--- config.mk ---
export PLATFORM = ihp-sg13g2
export DESIGN_NAME = pedestrian_signal_controller
export DESIGN_NICKNAME = d
export VERILOG_FILES = /design/src/rtl/pedestrian_signal_controller.sv
export SDC_FILE = /design/constraint.sdc
export NUM_CORES = 1
export LEC_CHECK = 0
export BUFFER_PORTS_ARGS = -buffer_cell sg13g2_buf_2
export CORE_AREA = 18 18 81 84
export DETAILED_ROUTE_END_ITERATION = 8
export DIE_AREA = 0 0 99 102
export GPL_TIMING_DRIVEN = 0
export PLACE_DENSITY = 0.65
export SYNTH_ARGS = -nofsm -noshare
export SYNTH_HDL_FRONTEND = slang
export SYNTH_SLANG_ARGS = --single-unit
export TNS_END_PERCENT = 20
--- constraint.sdc ---
create_clock -name clk -period 1 [get_ports clk]
set_clock_uncertainty 0.15 [all_clocks]
set_input_delay 0.15 -clock clk [delete_from_list [all_inputs] [get_ports clk]]
set_output_delay 0.15 -clock clk [all_outputs]
set_load 0.02 [all_outputs]
--- src/rtl/pedestrian_signal_controller.sv ---
`default_nettype none
// ============================================================================
// Module   : pedestrian_signal_controller
// Brief    : Pedestrian WALK / flashing DON'T-WALK sequencer slaved to the
//            vehicle light outputs; fails safe on any non-one-hot light pattern.
// Revision : 1.0 - initial release
// ============================================================================
module pedestrian_signal_controller #(
    parameter logic [3:0] WALK_TIME  = 4'd6,
    parameter logic [3:0] FLASH_TIME = 4'd3
) (
    input  logic       clk,
    input  logic       reset,
    input  logic       ped_button,
    input  logic       red_light,
    input  logic       yellow_light,
    input  logic       green_light,
    output logic       walk,
    output logic       dont_walk,
    output logic       flash,
    output logic       ped_wait,
    output logic [3:0] countdown,
    output logic       fault
);

    typedef enum logic [1:0] {
        S_IDLE  = 2'd0,
        S_WALK  = 2'd1,
        S_FLASH = 2'd2,
        S_FAULT = 2'd3
    } state_t;

    localparam logic [3:0] c_WALK_LOAD  = WALK_TIME - 4'd1;
    localparam logic [3:0] c_FLASH_LOAD = FLASH_TIME - 4'd1;
    localparam logic [1:0] c_GUARD_DONE = 2'd2;

    // ------------------------------------------------------------------
    // Input capture
    // ------------------------------------------------------------------
    logic       r_sync1;
    logic       r_sync2;
    logic       r_btn_prev;
    logic       r_red_q;
    logic [1:0] r_guard;

    logic       w_btn_rise;
    logic       w_red_rise;
    logic       w_check_en;
    logic       w_lights_bad;

    always_ff @(posedge clk or negedge reset) begin
        if (!reset) begin
            r_sync1    <= 1'b0;
            r_sync2    <= 1'b0;
            r_btn_prev <= 1'b0;
            r_red_q    <= 1'b0;
            r_guard    <= 2'd0;
        end else begin
            r_sync1    <= ped_button;
            r_sync2    <= r_sync1;
            r_btn_prev <= r_sync2;
            r_red_q    <= red_light;
            if (r_guard != c_GUARD_DONE) begin
                r_guard <= r_guard + 2'd1;
            end
        end
    end

    assign w_btn_rise   = r_sync2 & ~r_btn_prev;
    assign w_red_rise   = red_light & ~r_red_q;
    assign w_check_en   = (r_guard == c_GUARD_DONE);
    assign w_lights_bad = ({red_light, yellow_light, green_light} != 3'b100) &&
                          ({red_light, yellow_light, green_light} != 3'b010) &&
                          ({red_light, yellow_light, green_light} != 3'b001);

    // ------------------------------------------------------------------
    // Sequencer state
    // ------------------------------------------------------------------
    state_t     r_state;
    state_t     w_state_nxt;
    logic [3:0] r_timer;
    logic [3:0] w_timer_nxt;
    logic       r_pending;
    logic       w_pending_nxt;
    logic       r_flash_dw;
    logic       w_flash_dw_nxt;

    always_ff @(posedge clk or negedge reset) begin
        if (!reset) begin
            r_state    <= S_IDLE;
            r_timer    <= 4'd0;
            r_pending  <= 1'b0;
            r_flash_dw <= 1'b1;
        end else begin
            r_state    <= w_state_nxt;
            r_timer    <= w_timer_nxt;
            r_pending  <= w_pending_nxt;
            r_flash_dw <= w_flash_dw_nxt;
        end
    end

    always_comb begin
        w_state_nxt    = r_state;
        w_timer_nxt    = r_timer;
        w_pending_nxt  = r_pending;
        w_flash_dw_nxt = r_flash_dw;

        case (r_state)
            S_IDLE: begin
                if ((r_pending || w_btn_rise) && w_red_rise) begin
                    w_state_nxt   = S_WALK;
                    w_timer_nxt   = c_WALK_LOAD;
                    w_pending_nxt = 1'b0;
                end else if (w_btn_rise) begin
                    w_pending_nxt = 1'b1;
                end
            end

            S_WALK: begin
                // Presses during WALK are already being served and are dropped.
                if (!red_light) begin
                    w_state_nxt   = S_IDLE;
                    w_timer_nxt   = 4'd0;
                    w_pending_nxt = 1'b1;
                end else if (r_timer == 4'd0) begin
                    w_state_nxt    = S_FLASH;
                    w_timer_nxt    = c_FLASH_LOAD;
                    w_flash_dw_nxt = 1'b1;
                end else begin
                    w_timer_nxt = r_timer - 4'd1;
                end
            end

            S_FLASH: begin
                if (!red_light) begin
                    w_state_nxt   = S_IDLE;
                    w_timer_nxt   = 4'd0;
                    w_pending_nxt = 1'b1;
                end else begin
                    if (w_btn_rise) begin
                        w_pending_nxt = 1'b1;
                    end
                    if (r_timer == 4'd0) begin
                        w_state_nxt    = S_IDLE;
                        w_flash_dw_nxt = 1'b1;
                    end else begin
                        w_timer_nxt    = r_timer - 4'd1;
                        w_flash_dw_nxt = ~r_flash_dw;
                    end
                end
            end

            S_FAULT: begin
                w_state_nxt   = S_FAULT;
                w_pending_nxt = 1'b0;
            end

            default: begin
                w_state_nxt = S_FAULT;
            end
        endcase

        // Light-pattern fault wins over every other transition.
        if (w_check_en && w_lights_bad) begin
            w_state_nxt    = S_FAULT;
            w_timer_nxt    = 4'd0;
            w_pending_nxt  = 1'b0;
            w_flash_dw_nxt = 1'b1;
        end
    end

    // ------------------------------------------------------------------
    // Moore output decode
    // ------------------------------------------------------------------
    always_comb begin
        walk      = 1'b0;
        dont_walk = 1'b1;
        flash     = 1'b0;
        countdown = 4'd0;
        fault     = 1'b0;
        ped_wait  = r_pending;

        case (r_state)
            S_WALK: begin
                walk      = 1'b1;
                dont_walk = 1'b0;
                countdown = r_timer;
            end
            S_FLASH: begin
                flash     = 1'b1;
                dont_walk = r_flash_dw;
                countdown = r_timer;
            end
            S_FAULT: begin
                fault    = 1'b1;
                ped_wait = 1'b0;
            end
            default: begin
                dont_walk = 1'b1;
            end
        endcase
    end

endmodule
`default_nettype wire

; Word-level counts from Yosys, hierarchy flattened
; Index checks and enable logic that the tools add are counted.
[classes]
mux = 32
n_reduce_logical = 13
n_eq_ne = 16
add_sub_neg = 2
bitwise_logic = 5
[op_table]
columns = cell, n
row1 = 2-to-1 mux 4 bit, 7
row2 = "!= test 3 bit, second input constant", 6
row3 = 2-to-1 mux 1 bit, 14
row4 = 2-to-1 mux 2 bit, 6
row5 = "!= test 4 bit, second input constant", 3
row6 = one-hot mux 4 bit (3 select lines), 1
row7 = one-hot mux 2 bit (4 select lines), 1
row8 = "equality test 2 bit, second input constant", 3
row9 = AND reduction 3 bit, 2
row10 = logical AND 1 bit, 4
row11 = zero test 4 bit, 1
row12 = one-hot mux 1 bit (2 select lines), 2
row13 = one-hot mux 1 bit (4 select lines), 1
row14 = AND reduction 4 bit, 1
row15 = nonzero test 4 bit, 1
row16 = "subtractor 4 x 1 -> 4 bit, second input constant", 1
row17 = "!= test 3 x 1 -> 1 bit, second input constant", 1
row18 = "!= test 3 x 2 -> 1 bit, second input constant", 1
row19 = NOT 1 bit, 3
row20 = nonzero test 3 bit, 1
row21 = "adder 2 x 1 -> 2 bit, second input constant", 1
row22 = AND 1 bit, 2
row23 = "equality test 2 x 1 -> 1 bit, second input constant", 1
row24 = zero test 2 bit, 1
row25 = 3 further kinds, 3
[word_totals]
in_bits = 6
wordCells = 77
output_inout_bits = 9
register_bits = 14

; Depth between registers and ports, before layout
; Gate-level depths: netlist (run 1).
[logic_depth]
word_depth = 7
ltp_mapped = 7
depth_no_buf = 5

; Least setup slack after synthesis (run 1)
; No wires, ideal clock.
[synth_path]
path_type = reg-to-reg
startpoint = register r_state[1]
endpoint = register r_timer[1]
path_stages_with_launch = 8
arrival_ns = 0.920
required_time_ns = 0.726
path_slack_ns = -0.193
synth_period_minus_slack_ns = 1.193
path_buffers = 2
setup_ns = 0.124
path_cell_list = dfrbpq_1 buf_8 nor2b_2 or2_1 buf_2 nand3_1 a21o_1 a21oi_1
[synth_between]
elab_chain_len = 3
word_cells_on_any_way = 9
cone_classes = 4 x eq/ne / 2 x mux / 3 x reduce/logical
[synth_rtl]
columns = element, line_no
row1 = from (decl), 79  ; state_t r_state;
row2 = from (signal assigned), 95  ; r_state <= w_state_nxt;
row3 = "equality test 2 bit, or another cell as far along", 108  ; case (r_state)
row4 = "!= test 4 bit (no source line), or another cell as far along", --
row5 = AND reduction 3 bit (no source line) / 2-to-1 mux 4 bit (equally long branches), --
row6 = to (signal assigned), 96  ; r_timer <= w_timer_nxt;
row7 = to (decl), 81  ; logic [3:0] r_timer;
; Several ways; a longest one is shown, not always the timed one.
; A chain may end at the register's enable or synchronous reset.

; Final worst setup path (run 1)
[layout_path]
startpoint = register r_timer[0]
endpoint = register r_timer[1]
[layout_between]
elab_chain_len = 5
word_cells_on_any_way = 10
cone_classes = 1 x add/sub / 1 x eq/ne / 6 x mux / 2 x reduce/logical
[layout_rtl]
columns = element, line_no
row1 = subtractor 4 x 1 -> 4 bit / zero test 4 bit (equally long branches), --
row2 = "2-to-1 mux 4 bit, on equally long branches", "143, 125"
row3 = "2-to-1 mux 4 bit, on equally long branches", "135, 121"
row4 = one-hot mux 4 bit (3 select lines), 108
row5 = 2-to-1 mux 4 bit, 164  ; if (w_check_en && w_lights_bad) begin
; Several ways; a longest one is shown, not always the timed one. The select of a mux whose other input is x is not followed.

==> results of run 1 <==
## final timing paths
kind                            start          to  slack [ps]
min in group asynchronous       reset  r_timer[2]         180
max                        r_timer[0]  r_timer[1]        -190
min                           r_sync1     r_sync2          50
max in group asynchronous       reset  r_btn_prev         440
max reg2reg                r_timer[0]  r_timer[1]        -190
min reg2reg                   r_sync1     r_sync2          50
## worst reg2reg max path, stage by stage (launching register included)
cell	delay, ps
dfrbpq_2	230
nor4_2	220
a221oi_1	150
buf_2	130
a21o_1	130
a21oi_2	60
## metrics by stage
stage,std cells,setup TNS (ps)
floorplan,89,-756
finish,132,-1930
detailed placement,108,-3030
CTS,119,-2820
global route,132,-3090
global placement,103,-1820
## Yosys cell counts (all sizes together)
cell type and number:
xor2 2, nor3 2, a21o 2, buf 5, and2 7, nand4 1
a21oi 8, dfrbpq 14, nand2 5, and3 1, nor2b 7, nor2 10
a22oi 2, nand3 2, inv 4, or2 1, nor4 1, o21ai 9
nand2b 3, a221oi 3
## what timing repair did
| action | CTS | global route |
|---|---|---|
| pin swaps | 7 | 10 |
| gates resized for setup | 15 | 8 |
| setup endpoints to repair | 17 | 17 |
| setup buffers | 7 | 14 |
| endpoints found under the hold margin | 2 | 0 |
| hold buffers | 2 | 0 |
## logic make-up after synthesis
family / synth area share
AO/OA/AOI/OAI: 0.171
XOR/XNOR: 0.0203
buffers and inverters: 0.0699
flip-flops: 0.480
AND/OR/NAND/NOR: 0.258
## power breakdown
group	internal, mW	total, mW	switching (mW)
clock network	0.0716	0.187	0.116
logic	0.0276	0.0566	0.0289
registers	0.734	0.736	0.00191
## routing by layer
metal | track usage | wire length, µm
Metal3 | 0.0494 | 936
Metal4 | 0 | 66
Metal5 | 0 | 0
Metal2 | 0.115 | 1730
## layout make-up
cell class | instances | area [µm²]
Inverter | 4 | 21.8
Clock buffer | 4 | 34.5
Multi-Input combinational cell | 66 | 657
Timing Repair Buffer | 41 | 459
Fill cell | 243 | 2090
Buffer | 3 | 54.4
Sequential cell | 14 | 697
==> impl_metrics.csv, run 1 <==
group,metric,value,unit
run_status,outcome,"finished with violations",
run_status,violations,"setup timing",
layout,nets,139,
logic_synthesis,syn-num-nets,95,
worst_setup_path,critPathRequiredTime,920,ps
cts,htreeDepth,1,
layout,mostFrequentLayoutCells,"buf_1 (22), buf_2 (16), o21ai_1 (9), nor2_1 (9), dfrbpq_1 (8)",
detailed_routing,post_drt_wl_per_cell,20.7,µm
detailed_routing,viasPerCell,5.44,
cts,insertion_delay,180,ps
detailed_routing,drc,0,
pwr,p_per_area,509,nW/µm²
logic_synthesis,synth_cell_type_count,24,
logic_synthesis,ys_seq_elements,14,
worst_setup_path,path_buf_inv,1,
sta,setup_ws,-193,ps
floorplanning,die_w,99,µm
layout,largest_reg_flops,4,
worst_setup_path,worstPathArrival,1110,ps
cts,clkTransAtPathRegs,80,ps
pwr,p_total,980,µW
sta,rsz0062_at_grt,"yes",
worst_setup_path,max_stage_delay,230,ps
logic_synthesis,synthesis.instances,89,
sta,hold_viol,0,
logic_synthesis,yosys_warnings,1,
sta,drv_fanout,0,
worst_setup_path,crit_slowest_cell,"dfrbpq_2",
floorplanning,dieHeight,102,µm
sta,post-route-period-util,1.19,
layout,final_core_util,0.480,
cts,cts_sinks,14,
worst_setup_path,crit_type,"reg2reg",
detailed_routing,num_vias,718,
placement,gp_congestion,0.470,
flow_run,maxCapViolations,0,
worst_setup_path,cp.depth,5,
global_routing,antenna_found_initial,0,
placement,post-place-ws,-381,ps
floorplanning,die_area,10100,µm²
worst_setup_path,start_kind,"register",
worst_setup_path,cpLargestDelayFamily,"compound AO/OA/AOI/OAI gates",
worst_setup_path,rr_worst_depth,5,
floorplanning,pin_count,15,
detailed_routing,ant_nets,0,
logic_synthesis,syn_area,1430,µm²
global_routing,grt_max_degree,9,
global_routing,grt_pass1_wl,4.30,mm
floorplanning,taps,0,
logic_synthesis,synth_top_area_cell,"dfrbpq_1",
placement,port_buffers,14,
layout,synthToLayoutAreaGrowth,34.7,%
cts,cts_tree,"done",
floorplanning,core,4010,µm²
cts,clock_path_buffers,2,
detailed_routing,dr.pass1.iters,4,
sta,finalSetupViolCount,16,
detailed_routing,wirelength,2.73,mm
placement,placed_area,1590,µm²
floorplanning,start_util,0.356,
placement,hpwl,1.87,mm
cts,cts-buffers-inserted,3,
worst_setup_path,path_max_fanout,5,
global_routing,first_global_vias,710,
worst_hold_path,min_path_type,"reg2reg",
pwr,ir_worst_vdd,3.84,mV
cts,ctsRootBufferMaster,"buf_2",
sta,drv_slew,0,
layout,largestRegisters,"r_timer (4), r_guard (2), r_state (2)",
sta,worstMarginPinSlew,221,ps
logic_synthesis,yosysSeqAreaShare,0.480,
sta,whs,54.6,ps
logic_synthesis,synth_top_area_share,0.480,
detailed_routing,first_iter_violations,66,
logic_synthesis,synthTopCellsByArea,"dfrbpq_1 (48%), o21ai_1 (5.7%), a21oi_1 (5.1%)",
sta,max_freq,0.839,GHz
layout,diodes,0,
layout,drive_above_1_share,0.295,
sta,slew_headroom,0.912,
worst_setup_path,cp_cell_sequence,"nor4_2 -> a221oi_1 -> buf_2 -> a21o_1 -> a21oi_2",
sta,fin_crit,1190,ps
layout,final_area,1920,µm²
logic_synthesis,avgSynthCellArea,16.0,µm²
global_routing,overflow,0,
global_routing,grt_usage,0.0394,
pwr,power.leakage,143,nW
layout,top_register,"r_timer",
worst_setup_path,worstSetupEndpointType,"register",
layout,final_common_cell,"buf_1",
floorplanning,rows,17,
worst_hold_path,whs_path_depth,0,
Note: power is estimated with default switching activity, not from simulation.
==> inputs of run 2 (changes only) <==
==> constraint.sdc (replaced) <==
create_clock -name clk -period 1 [get_ports clk]
set_clock_uncertainty 0.15 [all_clocks]
set_input_delay 0.3 -clock clk [delete_from_list [all_inputs] [get_ports clk]]
set_output_delay 0.3 -clock clk [all_outputs]
set_load 0.02 [all_outputs]
==> run 2 against run 1 <==
Against the previous run: the flow still finishes with violations (setup timing); maximum frequency is 11% lower; combinational power is 10% lower; final cell count fell by 8.3%.
==> impl_metrics.csv, run 2 (synthesis gave the netlist of run 1 again) <==
group,metric,value,unit
run_status,outcome,"finished with violations",
run_status,violations,"setup timing",
detailed_routing,post_drt_wl_per_cell,20.7,µm
cts,cts_sinks,14,
pwr,p_total,970,µW
floorplanning,core,4010,µm²
worst_hold_path,whs_path_depth,1,
worst_setup_path,worstPathArrival,890,ps
detailed_routing,num_vias,712,
cts,cts-buffers-inserted,3,
layout,largest_reg_flops,4,
cts,clock_path_buffers,2,
detailed_routing,viasPerCell,5.88,
worst_setup_path,max_stage_delay,210,ps
layout,final_core_util,0.441,
sta,max_freq,0.744,GHz
cts,clkTransAtPathRegs,80,ps
worst_setup_path,cp_common_cell,"buf_8",
cts,htreeDepth,1,
worst_setup_path,start_kind,"register",
detailed_routing,dr.pass1.iters,4,
global_routing,antenna_found_initial,0,
placement,gp_congestion,0.470,
sta,slew_headroom,0.894,
sta,finalSetupViolCount,17,
layout,drive_above_1_share,0.339,
cts,insertion_delay,180,ps
sta,fin_crit,1340,ps
detailed_routing,first_iter_violations,62,
placement,hpwl,1.82,mm
sta,hold_viol,0,
placement,placed_area,1590,µm²
pwr,combPwrFrac,0.052,
pwr,p_per_area,549,nW/µm²
layout,final_common_cell,"buf_2",
global_routing,grt_pass1_wl,4.08,mm
global_routing,first_global_vias,700,
layout,synthToLayoutAreaGrowth,23.8,%
worst_setup_path,cp_cell_sequence,"buf_8 -> nor2b_2 -> or2_2 -> and2_2 -> buf_8",
sta,whs,49.3,ps
worst_setup_path,worstSetupEndpointType,"output pin",
sta,rsz0062_at_grt,"yes",
worst_setup_path,crit_slowest_cell,"dfrbpq_2",
worst_setup_path,critPathRequiredTime,550,ps
sta,drv_slew,0,
detailed_routing,ant_nets,0,
layout,final_area,1770,µm²
global_routing,grt_max_degree,9,
global_routing,grt_usage,0.0371,
layout,top_register,"r_timer",
pwr,ir_worst_vdd,5.72,mV
layout,largestRegisters,"r_timer (4), r_guard (2), r_state (2)",
floorplanning,dieHeight,102,µm
worst_setup_path,rr_worst_depth,5,
flow_run,maxCapViolations,0,
placement,port_buffers,14,
floorplanning,taps,0,
pwr,sw_frac_of_total,0.146,
pwr,p_clk_frac,0.189,
pwr,intPower,829,µW
floorplanning,die_w,99,µm
floorplanning,pin_count,15,
cts,cts_tree,"done",
cts,holdBufCountCts,0,
floorplanning,start_util,0.356,
floorplanning,rows,17,
floorplanning,die_area,10100,µm²
sta,drv_fanout,0,
worst_setup_path,path_buf_inv,2,
pwr,sequentialPowerShare,0.759,
cts,ctsRootBufferMaster,"buf_2",
sta,worstMarginPinSlew,266,ps
detailed_routing,wirelength,2.51,mm
layout,diodes,0,
layout,mostFrequentLayoutCells,"buf_2 (18), buf_1 (13), nor2_1 (10)",
pwr,p_switching,141,µW
sta,setup_ws,-344,ps
global_routing,overflow,0,
worst_setup_path,crit_type,"reg2out",
sta,post-route-period-util,1.34,
worst_setup_path,cpLargestDelayFamily,"simple AND/OR/NAND/NOR gates",
worst_hold_path,min_path_type,"in2reg",
worst_setup_path,cp.depth,5,
detailed_routing,drc,0,
pwr,power.leakage,150,nW
layout,nets,128,
worst_setup_path,path_max_fanout,6,
==> run 2: cell count changes in the layout (fill, tap and decap cells not counted), moves of 2 or more <==
| cell | change |
|---|---|
| buf_1 | -9 |
| and2_1 | -3 |
| and2_2 | +3 |
| buf_2 | +2 |
| buf_8 | -2 |
| dlygate4sd3_1 | -2 |
==> run 2: final timing paths <==
| path | slack (ps) | endpoint | start |
|---|---|---|---|
| worst min register to register | 60 | r_sync2 | r_sync1 |
| min in group asynchronous | 340 | r_timer[2] | reset |
| worst max-delay path | -340 | countdown[1] | r_state[0] |
| worst max register to register | -230 | r_timer[1] | r_timer[1] |
| max in group asynchronous | 280 | r_flash_dw | reset |
| worst min-delay path | 50 | r_sync1 | ped_button |
==> run 2: layout make-up <==
cell class	instances	area [µm²]
fill	250	2240
sequential	14	697
multi-input combinational	66	659
timing repair buffer	30	301
buffer	3	54.4
clock buffer	4	34.5
inverter	4	21.8
==> run 2: layer usage <==
| layer | GRT usage | wire (µm) | up-vias |
|---|---|---|---|
| Metal3 | 0.0487 | 935 | 12 |
| Metal5 | 0 | 0 | - |
| Metal4 | 0 | 44 | 0 |
| Metal1 | - | - | 378 |
| Metal2 | 0.106 | 1530 | 322 |
==> run 2: what timing repair did <==
action,CTS,global route
resized for setup,12,9
setup buffers,6,6
pin swaps,7,4
endpoints found under the setup margin,17,17
==> run 2: power by group through the flow <==
stage	combinational, mW	sequential (mW)	clock [mW]
6_report	0.0509	0.736	0.183
5_1_grt	0.0560	0.734	0.207
4_1_cts	0.0505	0.734	0.188
3_5_place_dp	0.0493	0.751	0
3_3_place_gp	0.0463	0.751	0
2_1_floorplan	0.0265	0.751	0
==> run 2: through the flow <==
stage / worst slack, ps / TNS [ps] / std cells
final: -344 / -3660 / 121
after global routing: -413 / -4930 / 121
after CTS: -411 / -4680 / 117
after detailed placement: -497 / -5120 / 108
after global placement: -498 / -3490 / 103
after floorplan: -253 / -1830 / 89
==> inputs of run 3 (changes only) <==
--- a/config.mk
+++ b/config.mk
@@ -10,7 +10,7 @@
 export DETAILED_ROUTE_END_ITERATION = 8
 export DIE_AREA = 0 0 99 102
 export GPL_TIMING_DRIVEN = 0
-export PLACE_DENSITY = 0.65
+export PLACE_DENSITY = 0.62
 export SYNTH_ARGS = -nofsm -noshare
 export SYNTH_HDL_FRONTEND = slang
 export SYNTH_SLANG_ARGS = --single-unit
==> constraint.sdc (replaced) <==
create_clock -name clk -period 1.61 [get_ports clk]
set_clock_uncertainty 0.15 [all_clocks]
set_input_delay 0.483 -clock clk [delete_from_list [all_inputs] [get_ports clk]]
set_output_delay 0.483 -clock clk [all_outputs]
set_load 0.02 [all_outputs]
==> run 3 against run 2 <==
Against the previous run: count of clock-buffer cells in the layout shrank 1; critical path depth increased by 1; routed wire length grew 0.44%; the run now ends clean; core utilization is 1.5 points lower.
==> impl_metrics.csv, run 3 (synthesis gave the netlist of run 1 again) <==
group,metric,value,unit
worst_setup_path,cpLargestDelayFamily,"simple AND/OR/NAND/NOR gates",
worst_setup_path,worstSetupEndpointType,"output pin",
layout,final_common_cell,"buf_2",
floorplanning,die_area,10100,µm²
sta,post-route-period-util,0.988,
floorplanning,pin_count,15,
pwr,p_per_area,348,nW/µm²
floorplanning,taps,0,
sta,max_freq,0.629,GHz
sta,drv_slew,0,
global_routing,antenna_found_initial,0,
sta,rsz0062_at_grt,"yes",
pwr,ir_worst_vdd,3.28,mV
detailed_routing,drc,0,
layout,drive_above_1_share,0.263,
layout,top_register,"r_timer",
detailed_routing,dr.pass1.iters,4,
global_routing,first_global_vias,655,
worst_setup_path,cp_cell_sequence,"buf_8 -> buf_16 -> nor2b_2 -> or2_2 -> and2_1 -> buf_8",
layout,largest_reg_flops,4,
worst_setup_path,startpoint,"r_state[1]",
sta,worstMarginPinSlew,414,ps
placement,port_buffers,14,
worst_setup_path,path_buf_inv,3,
floorplanning,rows,17,
floorplanning,start_util,0.356,
global_routing,overflow,0,
detailed_routing,post_drt_wl_per_cell,22.1,µm
cts,cts_sinks,14,
worst_hold_path,min_from,"r_sync1",
detailed_routing,ant_nets,0,
worst_setup_path,crit_type,"reg2out",
cts,insertion_delay,170,ps
worst_setup_path,max_stage_delay,220,ps
sta,slew_headroom,0.835,
cts,htreeDepth,1,
detailed_routing,wirelength,2.52,mm
worst_setup_path,start_kind,"register",
sta,drv_fanout,0,
layout,nets,122,
cts,holdBufCountCts,0,
global_routing,grt_usage,0.0364,
worst_setup_path,crit_slowest_cell,"dfrbpq_2",
sta,hold_viol,0,
cts,clkTransAtPathRegs,80,ps
pwr,power.leakage,152,nW
floorplanning,core,4010,µm²
global_routing,grt_max_degree,9,
placement,hpwl,1.86,mm
layout,largestRegisters,"r_timer (4), r_guard (2), r_state (2)",
layout,diodes,0,
run_status,outcome,"finished clean",
floorplanning,dieHeight,102,µm
sta,finalSetupViolCount,0,
placement,gp_congestion,0.471,
cts,cts-buffers-inserted,3,
floorplanning,die_w,99,µm
cts,ctsRootBufferMaster,"buf_2",
cts,cts_tree,"done",
cts,clock_path_buffers,2,
detailed_routing,viasPerCell,6.04,
flow_run,maxCapViolations,0,
sta,fin_crit,1590,ps
detailed_routing,first_iter_violations,44,
worst_hold_path,min_path_type,"reg2reg",
worst_setup_path,critPathRequiredTime,980,ps
layout,synthToLayoutAreaGrowth,19.6,%
worst_setup_path,r2r_start,"r_state[1]",
layout,final_cells,114,
worst_setup_path,worstPathArrival,960,ps
global_routing,grt_pass1_wl,3.97,mm
worst_setup_path,path_max_fanout,5,
sta,whs,56.6,ps
layout,mostFrequentLayoutCells,"buf_2 (17), dfrbpq_1 (12), nor2_1 (10)",
worst_setup_path,cp_common_cell,"buf_8",
placement,placedCellCount,108,
detailed_routing,num_vias,689,
## run 3: changes by cell type in the layout (fill, tap and decap cells not counted), moves of 3 or more
cell | previous run | this run
buf_1 | 13 | 8
dfrbpq_2 | 6 | 2
and2_1 | 4 | 7
dfrbpq_1 | 8 | 12
and2_2 | 3 | 0
## run 3: cell type report
type,instances,area [µm²]
Clock buffer,3,27.2
Fill cell,256,2300
Multi-Input combinational cell,66,644
Sequential cell,14,689
Timing Repair Buffer,24,270
Inverter,4,21.8
Buffer,3,54.4
## run 3: final timing paths
check / endpoint / cells after the start / slack, ps
worst max-delay path: countdown[2] / 6 / 20
worst min-delay path: r_sync2 / 0 / 60
worst max register to register: r_timer[1] / 7 / 160
worst min register to register: r_sync2 / 0 / 60
max in group asynchronous: r_guard[0] / 2 / 690
min in group asynchronous: r_state[1] / 2 / 540
## run 3: what timing repair did
| action | 4_1_cts | 5_1_grt |
|---|---|---|
| setup buffers | 4 | 2 |
| resized for setup | 9 | 3 |
| pin swaps | 1 | 1 |
| setup endpoints to repair | 5 | 6 |
## run 3: metrics by stage
stage          power (mW)  area (µm²)  setup WS, ps  setup TNS, ps  utilization
6_report            0.594        1710          19.2              0        0.426
5_1_grt             0.612        1710         -41.1           -138        0.426
4_1_cts             0.597        1680          8.32              0        0.419
3_5_place_dp        0.497        1590          -104           -247        0.397
3_3_place_gp        0.495        1550         -78.9          -78.9        0.388
2_1_floorplan       0.483        1430           174              0            -
## run 3: layer usage
| metal | up-vias | global-route usage | routed length [µm] |
|---|---|---|---|
| Metal3 | 18 | 0.0491 | 976 |
| Metal2 | 302 | 0.102 | 1470 |
| Metal4 | 0 | 0 | 76 |
| Metal5 | - | 0 | 0 |
| Metal1 | 369 | - | - |
## run 3: power breakdown
| part | internal, mW | switching, mW | total, mW |
|---|---|---|---|
| Sequential | 0.456 | 0.00114 | 0.457 |
| Clock | 0.0377 | 0.0684 | 0.106 |
| Combinational | 0.0137 | 0.0171 | 0.0308 |
